## src/rtl/op_chain_pipe.sv

```systemverilog
// Lane-wise unary-op chain: full mode latency STAGES, reduced mode latency 1, one word/cycle.
// Single global enable: out_valid & ~out_ready freezes every stage and drops in_ready.
module op_chain_pipe #(
   parameter int WIDTH  = 2,
   parameter int STAGES = 8,
   parameter int CNTW   = 16
) (
   input  logic                      clk,
   input  logic                      rst_n,
   input  logic                      mode,
   input  logic                      cfg_we,
   input  logic [$clog2(STAGES)-1:0] cfg_idx,
   input  logic [1:0]                cfg_op,
   output logic                      cfg_err,
   input  logic                      in_valid,
   output logic                      in_ready,
   input  logic [WIDTH-1:0]          in_data,
   output logic                      out_valid,
   input  logic                      out_ready,
   output logic [WIDTH-1:0]          out_data,
   output logic                      busy,
   output logic [CNTW-1:0]           xfer_cnt
);

   localparam int IW = $clog2(STAGES);
   localparam logic [1:0] OP_PASS = 2'b00;
   localparam logic [1:0] OP_INV  = 2'b01;
   localparam logic [1:0] OP_F0   = 2'b10;
   localparam logic [1:0] OP_F1   = 2'b11;

   function automatic logic [WIDTH-1:0] apply_op(input logic [1:0] op, input logic [WIDTH-1:0] d);
      case (op)
         OP_INV:  apply_op = ~d;
         OP_F0:   apply_op = '0;
         OP_F1:   apply_op = '1;
         default: apply_op = d;
      endcase
   endfunction

   logic [1:0]       ops     [STAGES];
   logic [1:0]       ops_nxt [STAGES];
   logic [1:0]       red_op;
   logic [1:0]       red_nxt;
   logic             mode_q;
   logic [WIDTH-1:0] sdat    [STAGES];
   logic [STAGES-1:0] svld;
   logic             en;
   logic             acc;
   logic             idle;
   logic             idx_ok;
   logic             cfg_ok;

   assign out_valid = mode_q ? svld[0] : svld[STAGES-1];
   assign out_data  = mode_q ? sdat[0] : sdat[STAGES-1];
   assign en        = ~out_valid | out_ready;
   assign in_ready  = en;
   assign acc       = in_valid & en;
   assign busy      = |svld;
   assign idle      = ~busy & ~acc;
   assign idx_ok    = {1'b0, cfg_idx} < (IW+1)'(STAGES);
   assign cfg_ok    = cfg_we & idle & idx_ok;

   // Fold the updated table left to right: a force overrides, an invert flips bit 0
   // (pass<->invert, force-0<->force-1 under this encoding).
   always_comb begin
      red_nxt = OP_PASS;
      for (int k = 0; k < STAGES; k++) begin
         ops_nxt[k] = (cfg_ok && cfg_idx == IW'(k)) ? cfg_op : ops[k];
      end
      for (int k = 0; k < STAGES; k++) begin
         if (ops_nxt[k][1])
            red_nxt = ops_nxt[k];
         else if (ops_nxt[k][0])
            red_nxt = {red_nxt[1], ~red_nxt[0]};
      end
   end

   always_ff @(posedge clk or negedge rst_n) begin
      if (!rst_n) begin
         for (int k = 0; k < STAGES; k++) ops[k] <= OP_PASS;
         red_op  <= OP_PASS;
         mode_q  <= 1'b0;
         cfg_err <= 1'b0;
      end else begin
         cfg_err <= cfg_we & ~cfg_ok;
         if (cfg_ok) begin
            for (int k = 0; k < STAGES; k++) ops[k] <= ops_nxt[k];
            red_op <= red_nxt;
         end
         if (idle)
            mode_q <= mode;
      end
   end

   // Stages past 0 are kept empty in reduced mode so busy only reflects live words.
   always_ff @(posedge clk or negedge rst_n) begin
      if (!rst_n) begin
         svld <= '0;
         for (int k = 0; k < STAGES; k++) sdat[k] <= '0;
      end else if (en) begin
         svld[0] <= in_valid;
         sdat[0] <= apply_op(mode_q ? red_op : ops[0], in_data);
         for (int k = 1; k < STAGES; k++) begin
            svld[k] <= svld[k-1] & ~mode_q;
            sdat[k] <= apply_op(ops[k], sdat[k-1]);
         end
      end
   end

   always_ff @(posedge clk or negedge rst_n) begin
      if (!rst_n)
         xfer_cnt <= '0;
      else if (out_valid && out_ready && xfer_cnt != '1)
         xfer_cnt <= xfer_cnt + 1'b1;
   end

endmodule

```

## config.mk

```make
export PLATFORM = asap7
export DESIGN_NAME = op_chain_pipe
export DESIGN_NICKNAME = d
export VERILOG_FILES = /design/src/rtl/op_chain_pipe.sv
export SDC_FILE = /design/constraint.sdc
export NUM_CORES = 1
export LEC_CHECK = 0
export ABC_AREA = 0
export BUFFER_PORTS_ARGS = -buffer_cell BUFx3_ASAP7_75t_R
export CORE_MARGIN = 2
export CORE_UTILIZATION = 23
export CORNER = WC
export DETAILED_ROUTE_END_ITERATION = 7
export PLACE_DENSITY = 0.43
export SYNTH_ARGS = -nofsm -noshare
export SYNTH_HDL_FRONTEND = slang
export SYNTH_SLANG_ARGS = --single-unit
```

## constraint.sdc

```tcl
# times in ps, capacitances in fF
create_clock -name clk -period 2040 [get_ports clk]
set_input_delay 204 -clock clk [delete_from_list [all_inputs] [get_ports clk]]
set_output_delay 204 -clock clk [all_outputs]
set_load 1 [all_outputs]
```

==> metrics.md, run 1 <==
| Metric | Value |
|---|---|
| Post-synthesis cell area | 48.8 sq um |
| I/O Buffers | 34 |
| Slowest-stage cell, CP | DFFASRHQNx1 |
| TNS Setup | 0 ps |
| Largest net degree at the start of global routing | 35 |
| Core Area | between 200 and 250 sq um |
| H-tree depth | 3 |
| CTS tree | done |
| Clock Tree Buf Depth | 2 |
| Hold_buf cts | 0 |
| Max_cap viols | 0 |
| Power per cell area | 2300 nW/um^2 |
| Unrepaired setup endpoints after global routing | false |
| GP Congestion | 0.517 |
| Final WL | 1040 microns |
| Rel. slew slack | 43.5% |
| # IOs | 35 |
| Worst Setup End Kind | flop |
| Resize count post-CTS | 0 |
| Tmin final | approximately 950 ps |
| Cell Chain, Critical Path | INVx2, AOI21x1, AND2x4, INVx3, AO211x2, OR5x1, AO221x1, XOR2x2, OR4x1, AND4x1, OR4x1, AOI211x1, AO211x2, AND4x2 |
| Area grow syn2layout | 19.0% |
| Final non-filler cell total | 541 |
| Grt total ovfl | 0 |
| Yosys warning count | 1 |
| Placed insts | 525 |
| Worst endpoint required time | 2104 ps |
| Hold_sp | svld[4]$_DFFE_PN0P_ |
| Antenna diodes | 0 |
| Layout Nets | 443 |
| Avg WL per Cell | 1.93 microns |
| CTS buffer count | 9 |
| Post-DP HPWL | 789 microns |
| Synthesized flop and latch total | 60 |
| Crit path kind | reg2reg |
| Sequential share of the synthesized area | 46.6% |
| Hold slack | ~87 ps |
| Routed vias/inst | 5.87 |
| Delay of the slowest critical-path stage | 144 ps |
| Lkg Pwr | between 500 and 600 nW |
| Clock skew | roughly 6.6 ps |
| # Post-CTS Setup Buffers | 0 |
| Arrival @ worst endpoint | around 1000 ps |
| Reg-to-reg critical path startpoint | mode_q$_DFFE_PN0P_ |
| Syn Inst Count | 341 |
| Maximum VDD drop | just under 0.5 mV |
| Pwr Total | 0.133 mW |
| Vias in the first global route | 3011 |
| Ys async rst share | 100% |
| First-pass GRT wire length | 1630 microns |
| Die Ht | roughly 19 microns |
| Clock transition at path regs | about 33 ps |
| Layout cell share with drive strength beyond 1 | 29.4% |
| Netlist cell types | 30 |
| Fin worst setup slack | around 1100 ps |
| Startpoint Class | flop |
| Setup violators final | 0 |
| Critical path launch point | mode_q$_DFFE_PN0P_ |
| Clock sinks | 60 |
| Fin. max-slew vios | 0 |
| Period utilisation layout | 46.3% |
| Total die area | 345 sq um |
| Setup WS pre-CTS | 1108 ps |
| DR pass1 iterations | 4 |
| Crit-path max FO | 25 |
| Outcome | finished clean |
| Initial core utilization | a little under a quarter |
| GRT Util Overall | 3.81% |
| Post-DRT Antenna Nets | 0 |
| Syn Area/Cell | 0.143 sq um |
| Root Buffer | BUFx4 |
| Endpoints failing hold | 0 |
| Vias post-DR | roughly 3200 |
| FMAX | about 1100 MHz |
| HP Class | reg2reg |
| Most used DFF post-synth | DFFASRHQNx1 |
| Initial DRC count | 52 |
| Drt drc | 0 |
| Die width | 18.6 microns |
| Skew-Pair Late Insertion Delay | 93 ps |
| Worst-Margin Slew | 181 ps |
| # rows | 53 |
-- final timing paths --
kind / endpoint / slack (ps) / cells past startpoint
hold reg to reg: svld[4]$_DFFE_PN0P_ / 87 / 1
setup reg to reg: red_op[0]$_DFFE_PN0P_ / 1095 / 14
max in group asynchronous: red_op[1]$_DFFE_PN0P_ / 1724 / 2
min in group asynchronous: mode_q$_DFFE_PN0P_ / 137 / 1
hold / removal: svld[4]$_DFFE_PN0P_ / 87 / 1
setup / recovery: red_op[0]$_DFFE_PN0P_ / 1095 / 14
-- worst max-delay path, delay by kind of cell, from the launching register on --
kind,cells,cell delay (ps)
AOI/OAI and AO/OA,5,254
DFF,1,144
buffers and inverters,2,103
xor gates and xnor gates,1,46
and+or+nand+nor,6,358
-- cell usage after synthesis (6+ instances only) --
master	number	share of area, %
AO21x1	30	5.4
OAI21x1	16	3.8
NAND2x1	16	2.9
INVx1	52	4.7
OR3x1	20	3.6
OR4x1	12	2.5
BUFx2	15	2.2
XNOR2x2	22	7.2
OA21x2	14	2.9
AND2x2	27	4.8
NOR2x1	21	3.8
AND4x1	6	1.3
DFFASRHQNx1	60	47
-- final cells by class --
type	count	area, sq um
timing repair buffer	36	3.12
inverter	54	2.41
tie	60	2.62
fill	970	149
multi-input combinational	209	22.2
sequential	60	22.7
clock buffer	12	1.50
clock inverter	4	0.350
tap	106	3.09
-- cells in the final DEF, fill, tap and decap left out --
cell          n
DFFASRHQNx1  60
TIEHIx1      60
INVx1        52
BUFx3        34
AO21x1       30
AND2x2       27
XNOR2x2      22
NOR2x1       21
OR3x1        20
NAND2x1      16
OAI21x1      16
OA21x2       14
OR4x1        12
BUFx4         9
AND4x1        6
AOI21x1       3
OR2x2         3
AOI211x1      3
AO211x2       3
OR5x1         3
AND2x4        2
INVx3         2
AND3x1        2
BUFx10        2
INVx4         2
BUFx2         2
INVx2         1
AO31x2        1
AO221x1       1
XOR2x2        1
AND5x1        1
OAI22x1       1
AND4x2        1
BUFx8         1
INVx5         1
-- cells by family (layout without fill, tap and decap cells) --
kind of cell,after synthesis,count (layout),synth area share (%)
xor+xnor,23,23,7.56
simple gates,114,114,21.5
buf+inv,71,106,7.77
other cells,1,60,0.0897
flops,60,60,46.6
compound gates,72,72,16.4
-- where the power goes --
group / total, mW / internal [mW] / switching, mW
logic: 0.0603 / 0.0332 / 0.0267
registers: 0.0506 / 0.0409 / 0.00952
clock network: 0.0224 / 0.0115 / 0.0109
-- state kept, by name, summed over array words and instances, names as in the netlist --
signal,flops
cfg_err,1
sdat,16
red_op,2
mode_q,1
xfer_cnt,16
ops,16
svld,8
-- routing by layer --
metal	up-vias	part of all wire, %	global-route usage, %	wire [microns]
M7	-	0	0	0
M6	0	0	0	0
M5	0	4.5	1.52	47
M4	35	4.8	1.62	50
M3	98	50	7.42	519
M2	1814	41	8.10	426
M1	1226	-	-	-
-- through the flow --
step,instance area (sq um),util [%]
final,58.0,28.0
after global routing,58.0,28.0
after CTS,58.0,28.0
after detailed placement,56.2,27.1
after global placement,56.2,27.1
after floorplan,51.4,-
(Power assumes the default switching activity.)
==> run 2: changes to the inputs <==
Settings changed: PLACE_DENSITY 0.43 to 0.44.
Clock period 2040 ps to 850 ps, I/O delays scaled along.
==> run 2 against run 1 <==
  * Global-route usage shrank 0.17 points
  * Sequential power grew 140%
  * Sequential share of layout area shrank 0.098 points
  * Final cell count grew 0.74%
  * Flip-flop and latch count is the same
  * Highest routed layer unchanged
==> metrics.md, run 2 (same netlist as run 1, synthesis figures left out) <==
| Metric | Value |
|---|---|
| Outcome | finished clean |
| Hold_buf cts | 0 |
| Grt total ovfl | 0 |
| Layout Nets | 447 |
| Root Buffer | BUFx4 |
| Setup violators final | 0 |
| Clock Tree Buf Depth | 2 |
| Final WL | 983 microns |
| FMAX | between 1000 and 1500 MHz |
| Sequential Area | 22.7 sq um |
| Slowest-stage cell, CP | DFFASRHQNx1 |
| Fin. max-slew vios | 0 |
| Layout fillers | 1033 |
| Initial DRC count | 56 |
| DR WL M3 | 473 microns |
| Endpoints failing hold | 0 |
| Skew-Pair Late Insertion Delay | approximately 93 ps |
| Vias in the first global route | 3031 |
| Area grow syn2layout | 19.3% |
| I/O Buffers | 34 |
| Initial core utilization | between 20% and 30% |
| Worst-Margin Slew | about 260 ps |
| CTS buffer count | 9 |
| # rows | 53 |
| Clock power share | 16.0% |
| Pwr Total | 0.316 mW |
| Core Area | 207 sq um |
| Critical path launch point | svld[7]$_DFFE_PN0P_ |
| Commonest non-fill, non-tap cells in the layout | 60 x DFFASRHQNx1, 60 x TIEHIx1, 52 x INVx1, 34 x BUFx3, 30 x AO21x1 |
| TNS Setup | 0 ps |
| Die width | 18.6 microns |
| Clock transition at path regs | between 30 and 40 ps |
| Largest net degree at the start of global routing | 40 |
| Unrepaired setup endpoints after global routing | false |
| Routed M2 length | 405 microns |
| Rel. slew slack | 18.2% |
| Total die area | ~340 sq um |
| DR pass1 iterations | 3 |
| Largest regs | ops (16), sdat (16), xfer_cnt (16) |
| Post-DRT Antenna Nets | 0 |
| P_sw | about 0.11 mW |
| Reg-to-reg critical path startpoint | svld[7]$_DFFE_PN0P_ |
| Clock sinks | 60 |
| # IOs | 35 |
| Avg WL per Cell | 1.80 microns |
| RR Endpoint | red_op[0]$_DFFE_PN0P_ |
| Startpoint Class | flop |
| Drt drc | 0 |
| Multi-input logic area | 22.2 sq um |
| Flop pwr share | 37.8% |
| Post-DP HPWL | 748 microns |
| Antenna diodes | 0 |
| Worst Setup End Kind | flop |
| Layout cell share with drive strength beyond 1 | roughly 30% |
| Tmin final | 824 ps |
| Maximum VDD drop | 0.828 mV |
| R2R cell count | 14 |
| First-pass GRT wire length | 1590 microns |
| Worst endpoint required time | 915 ps |
| Arrival @ worst endpoint | approximately 890 ps |
| H-tree depth | 3 |
| Power per cell area | 5440 nW/um^2 |
| Cell Chain, Critical Path | AND2x4, AOI21x1, AND2x4, INVx3, AO211x2, OR5x1, AO221x1, XOR2x2, OR4x1, AND4x1, OR4x1, AOI211x1, AO211x2, AND4x2 |
| Routed vias/inst | 5.80 |
| CTS tree | done |
| Delay of the slowest critical-path stage | between 100 and 150 ps |
| R2R Setup Slk | 26 ps |
| M4 routed WL | around 53 microns |
| Period utilisation layout | between 90% and 100% |
| GP Congestion | 0.525 |
| Lkg Pwr | 555 nW |
| Die Ht | 18.6 microns |
| Max_cap viols | 0 |
| Crit-path max FO | 11 |
| Pint | around 0.20 mW |
| Net Sw Frac | 35.4% |
| Clock skew | 6.71 ps |
| HP Class | in2async |
| Comb pwr share | 46.2% |
| GRT Util Overall | 3.64% |
| Vias post-DR | 3160 |
| Crit path kind | reg2reg |
| CP endpoint | red_op[0]$_DFFE_PN0P_ |
==> run 2: critical path: cells and delay by family, from the launching register on <==
| family | cells | cell delay [ps] |
|---|---|---|
| xor gates and xnor gates | 1 | 44 |
| and+or+nand+nor | 7 | 398 |
| buffers and inverters | 1 | 27 |
| AOI/OAI and AO/OA | 5 | 212 |
| DFF | 1 | 114 |
==> run 2: worst min-delay path by stage <==
stage | start | endpoint | slack (ps) | cells after the start
after floorplan | rst_n | cfg_err$_DFF_PN0_ | 57 | 0
after global placement | svld[6]$_DFFE_PN0P_ | svld[6]$_DFFE_PN0P_ | 87 | 1
after detailed placement | svld[1]$_DFFE_PN0P_ | svld[1]$_DFFE_PN0P_ | 87 | 1
after CTS | cfg_we | cfg_err$_DFF_PN0_ | 17 | 2
after global routing | cfg_we | cfg_err$_DFF_PN0_ | 12 | 2
final | rst_n | xfer_cnt[0]$_DFFE_PN0P_ | 17 | 1
==> run 2: area by class of cell <==
class                   count  share of cell area [%]
repair buffers             40                    5.86
multi-input cells         209                    38.2
tie cells                  60                    4.51
flip-flops and latches     60                    39.1
well taps                 106                    5.31
inverters                  54                    4.13
clock buffers              11                    2.23
clock inverters             5                   0.702
==> run 2: timing repair <==
| item | CTS | global route |
|---|---|---|
| gates resized for setup | 0 | 0 |
| setup endpoints to repair | 0 | 1 |
| endpoints found under the hold margin | 0 | 0 |
| setup buffers | 0 | 1 |
==> run 2: power by group through the flow <==
stage | combinational [mW] | sequential [mW] | clock [mW]
6_report | 0.146 | 0.120 | 0.0506
2_1_floorplan | 0.127 | 0.117 | 0
4_1_cts | 0.148 | 0.120 | 0.0517
3_3_place_gp | 0.147 | 0.121 | 0
3_5_place_dp | 0.147 | 0.122 | 0
5_1_grt | 0.155 | 0.122 | 0.0541
==> run 2: metal layers <==
metal | vias up | track usage (%) | part of all wire [%]
M7 | - | 0 | 0
M6 | 0 | 0 | 0
M5 | 0 | 1.70 | 5.1
M4 | 38 | 1.31 | 5.4
M3 | 101 | 7.09 | 48
M2 | 1787 | 7.73 | 41
M1 | 1234 | - | -
==> run 2: through the flow <==
step / std cells / hold WS, ps / setup slack (ps) / utilization, % / instance area, sq um
after global placement: 528 / 86.8 / 32.1 / 27.2 / 56.4
after detailed placement: 528 / 87.3 / 24.5 / 27.2 / 56.4
after floorplan: 400 / 56.8 / 64.2 / - / 51.4
final: 545 / 16.9 / 26.1 / 28.1 / 58.2
after CTS: 544 / 16.7 / 20.6 / 28.1 / 58.1
after global routing: 545 / 12.2 / 4.27 / 28.1 / 58.2
==> run 3: changes to the inputs <==
Settings changed: ABC_AREA 0 to 1.
==> run 3 against run 2 <==
  * Synthesized cell count grew 12%
  * Via count grew 11%
  * Combinational power is essentially flat
  * Area after synthesis grew 7.5%
  * Clock skew grew 0.24 ps
  * Largest cell class is now multi-input gates
==> metrics.md, run 3 <==
| Metric | Value |
|---|---|
| Layout Nets | 494 |
| Max_cap viols | 0 |
| P_sw | approximately 0.13 mW |
| Post-synthesis cell area | 52.4 sq um |
| HP Class | in2reg |
| Layout fillers | 1074 |
| Total die area | 365 sq um |
| CTS buffer count | 9 |
| Top cells by area, synth | DFFASRHQNx1 43%, OAI21x1 11%, NAND2x1 5.8% |
| Die width | 19.1 microns |
| Die Ht | 19.1 microns |
| Vias in the first global route | 3252 |
| Clock sinks | 60 |
| GP Congestion | 0.513 |
| Worst endpoint required time | 912 ps |
| Net Sw Frac | between 40% and 50% |
| Flop pwr share | a little over a third |
| Comb pwr share | 47.0% |
| H-tree depth | 3 |
| Clock transition at path regs | 32 ps |
| Post-DRT Antenna Nets | 0 |
| Maximum VDD drop | 0.889 mV |
| Core Area | 223 sq um |
| Power per cell area | 4990 nW/um^2 |
| Worst-Margin Slew | 232 ps |
| Outcome | finished clean |
| CTS tree | done |
| Vias post-DR | between 3000 and 4000 |
| Commonest non-fill, non-tap cells in the layout | 63 x INVx1, 60 x DFFASRHQNx1, 60 x TIEHIx1, 49 x OAI21x1 |
| Period utilisation layout | between 80% and 90% |
| Syn Inst Count | roughly 380 |
| # Post-CTS Setup Buffers | 0 |
| Root Buffer | BUFx4 |
| Most common cell after layout, fill and taps aside | INVx1 |
| Syn Area/Cell | 0.137 sq um |
| TNS Setup | 0 ps |
| # IOs | 35 |
| Worst Setup End Kind | flop |
| # rows | 55 |
| Antenna diodes | 0 |
| First-pass GRT wire length | 1720 microns |
| Arrival @ worst endpoint | just over 800 ps |
| R2R cell count | 18 |
| Crit-path max FO | 10 |
| Netlist cell types | 29 |
| Most used DFF post-synth | DFFASRHQNx1 |
| Post-DP HPWL | slightly above 800 microns |
| Ys async rst share | 100% |
| Grt total ovfl | 0 |
| Unrepaired setup endpoints after global routing | false |
| Synthesized flop and latch total | 60 |
| Finished layout cell area | 62.6 sq um |
| Rel. slew slack | 27.6% |
| Tmin final | 750 ps |
| Clock Tree Buf Depth | 2 |
| Crit path kind | reg2reg |
| Final WL | 1070 microns |
| I/O Buffers | 34 |
| M4 routed WL | about 68 microns |
| Initial core utilization | about a quarter |
| Initial DRC count | 68 |
| Startpoint Class | flop |
| Count leader, synth | INVx1 |
| DR pass1 iterations | 4 |
| Layout cell share with drive strength beyond 1 | between 10% and 20% |
| Routed vias/inst | about 5.9 |
| Pint | 0.182 mW |
| Top Layer Used | M5 |
| Sequential share of the synthesized area | 43.4% |
| FMAX | 1330 MHz |
| Endpoints failing hold | 0 |
| Clock power share | between 10% and 20% |
| Dominant cell type by area after synthesis | DFFASRHQNx1 |
| Skew-Pair Late Insertion Delay | 94 ps |
| DR WL M3 | 494 microns |
| Clock skew | 6.95 ps |
| Yosys warning count | 1 |
| Fin. max-slew vios | 0 |
| Lkg Pwr | 580 nW |
| Setup violators final | 0 |
| Largest net degree at the start of global routing | 33 |
| Area grow syn2layout | 19.3% |
| Hold depth | 2 |
| Post-synth top area share | 43.4% |
| Routed M2 length | just under 500 microns |
| Avg WL per Cell | 1.80 microns |
| Synth top cells by count | 63 x INVx1, 60 x DFFASRHQNx1, 49 x OAI21x1 |
| Placed instance area | 60.6 sq um |
| Largest regs | ops (16), sdat (16), xfer_cnt (16) |
| GRT Util Overall | 3.71% |
| Drt drc | 0 |
run 3: stage by stage:
step	hold WS [ps]	cells	utilization [%]	setup WS [ps]	total power, mW
detailed placement	85.6	579	27.2	99.5	0.261
global route	10.1	596	28.1	60.4	0.328
CTS	3.21	595	28.0	95.5	0.316
global placement	83.4	579	27.2	112	0.260
finish	18.6	596	28.1	99.8	0.312
floorplan	56.8	442	-	166	0.234
run 3: area by class of cell:
type                            count  area (sq um)  share of cell area, %
Timing Repair Buffer               39          3.35                   5.36
Sequential cell                    60          22.7                   36.4
Tie cell                           60          2.62                   4.19
Clock inverter                      4         0.335                  0.536
Multi-Input combinational cell    242          25.6                   41.0
Clock buffer                       12          1.53                   2.45
Tap cell                          110          3.21                   5.13
Inverter                           69          3.12                   4.99
run 3: worst paths after layout:
| check | start | endpoint | slack (ps) |
|---|---|---|---|
| setup / recovery | mode_q$_DFFE_PN0P_ | red_op[0]$_DFFE_PN0P_ | 100 |
| hold / removal | mode | mode_q$_DFFE_PN0P_ | 19 |
| setup reg to reg | mode_q$_DFFE_PN0P_ | red_op[0]$_DFFE_PN0P_ | 100 |
| hold reg to reg | xfer_cnt[14]$_DFFE_PN0P_ | xfer_cnt[14]$_DFFE_PN0P_ | 84 |
| max in group asynchronous | rst_n | red_op[1]$_DFFE_PN0P_ | 637 |
| min in group asynchronous | rst_n | xfer_cnt[10]$_DFFE_PN0P_ | 29 |
run 3: routing by layer:
metal	GRT usage, %	up-vias
M2	8.69	2004
M6	0	0
M3	6.83	105
M7	0	-
M5	0.810	0
M1	-	1374
M4	1.81	18
run 3: what timing repair did:
action | in CTS | in global routing
hold buffers | 0 | 1
endpoints found under the setup margin | 0 | 0
endpoints found under the hold margin | 0 | 3
gates resized for setup | 0 | 0
run 3: kinds of logic (layout without fill, tap and decap cells):
family,count (synthesis),count (layout),share of synthesized area [%]
compound gates,105,105,21.4
buf+inv,80,124,7.65
xor+xnor,12,12,3.67
simple gates,125,125,23.8
other cells,1,60,0.0834
flops,60,60,43.4
run 3: worst max-delay path, stage by stage, from the launching register on:
cell         delay, ps
DFFASRHQNx1        147
INVx3               25
NOR2x1              20
OAI21x1             35
AOI211x1            42
BUFx2               70
NAND3x1             43
NAND2x2             28
OAI21x1             25
AOI21x1             27
NOR2x1              32
NOR3x1              31
OAI21x1             30
NAND2x1             34
NAND3x1             37
AOI21x1             26
AOI21x1             25
NAND3x1             20
NAND3x1             20
run 3: power groups by stage:
stage	clock network [mW]	registers (mW)	logic, mW
floorplan	0	0.108	0.126
global placement	0	0.113	0.147
detailed placement	0	0.113	0.148
CTS	0.0560	0.111	0.148
global route	0.0589	0.113	0.156
finish	0.0544	0.111	0.146
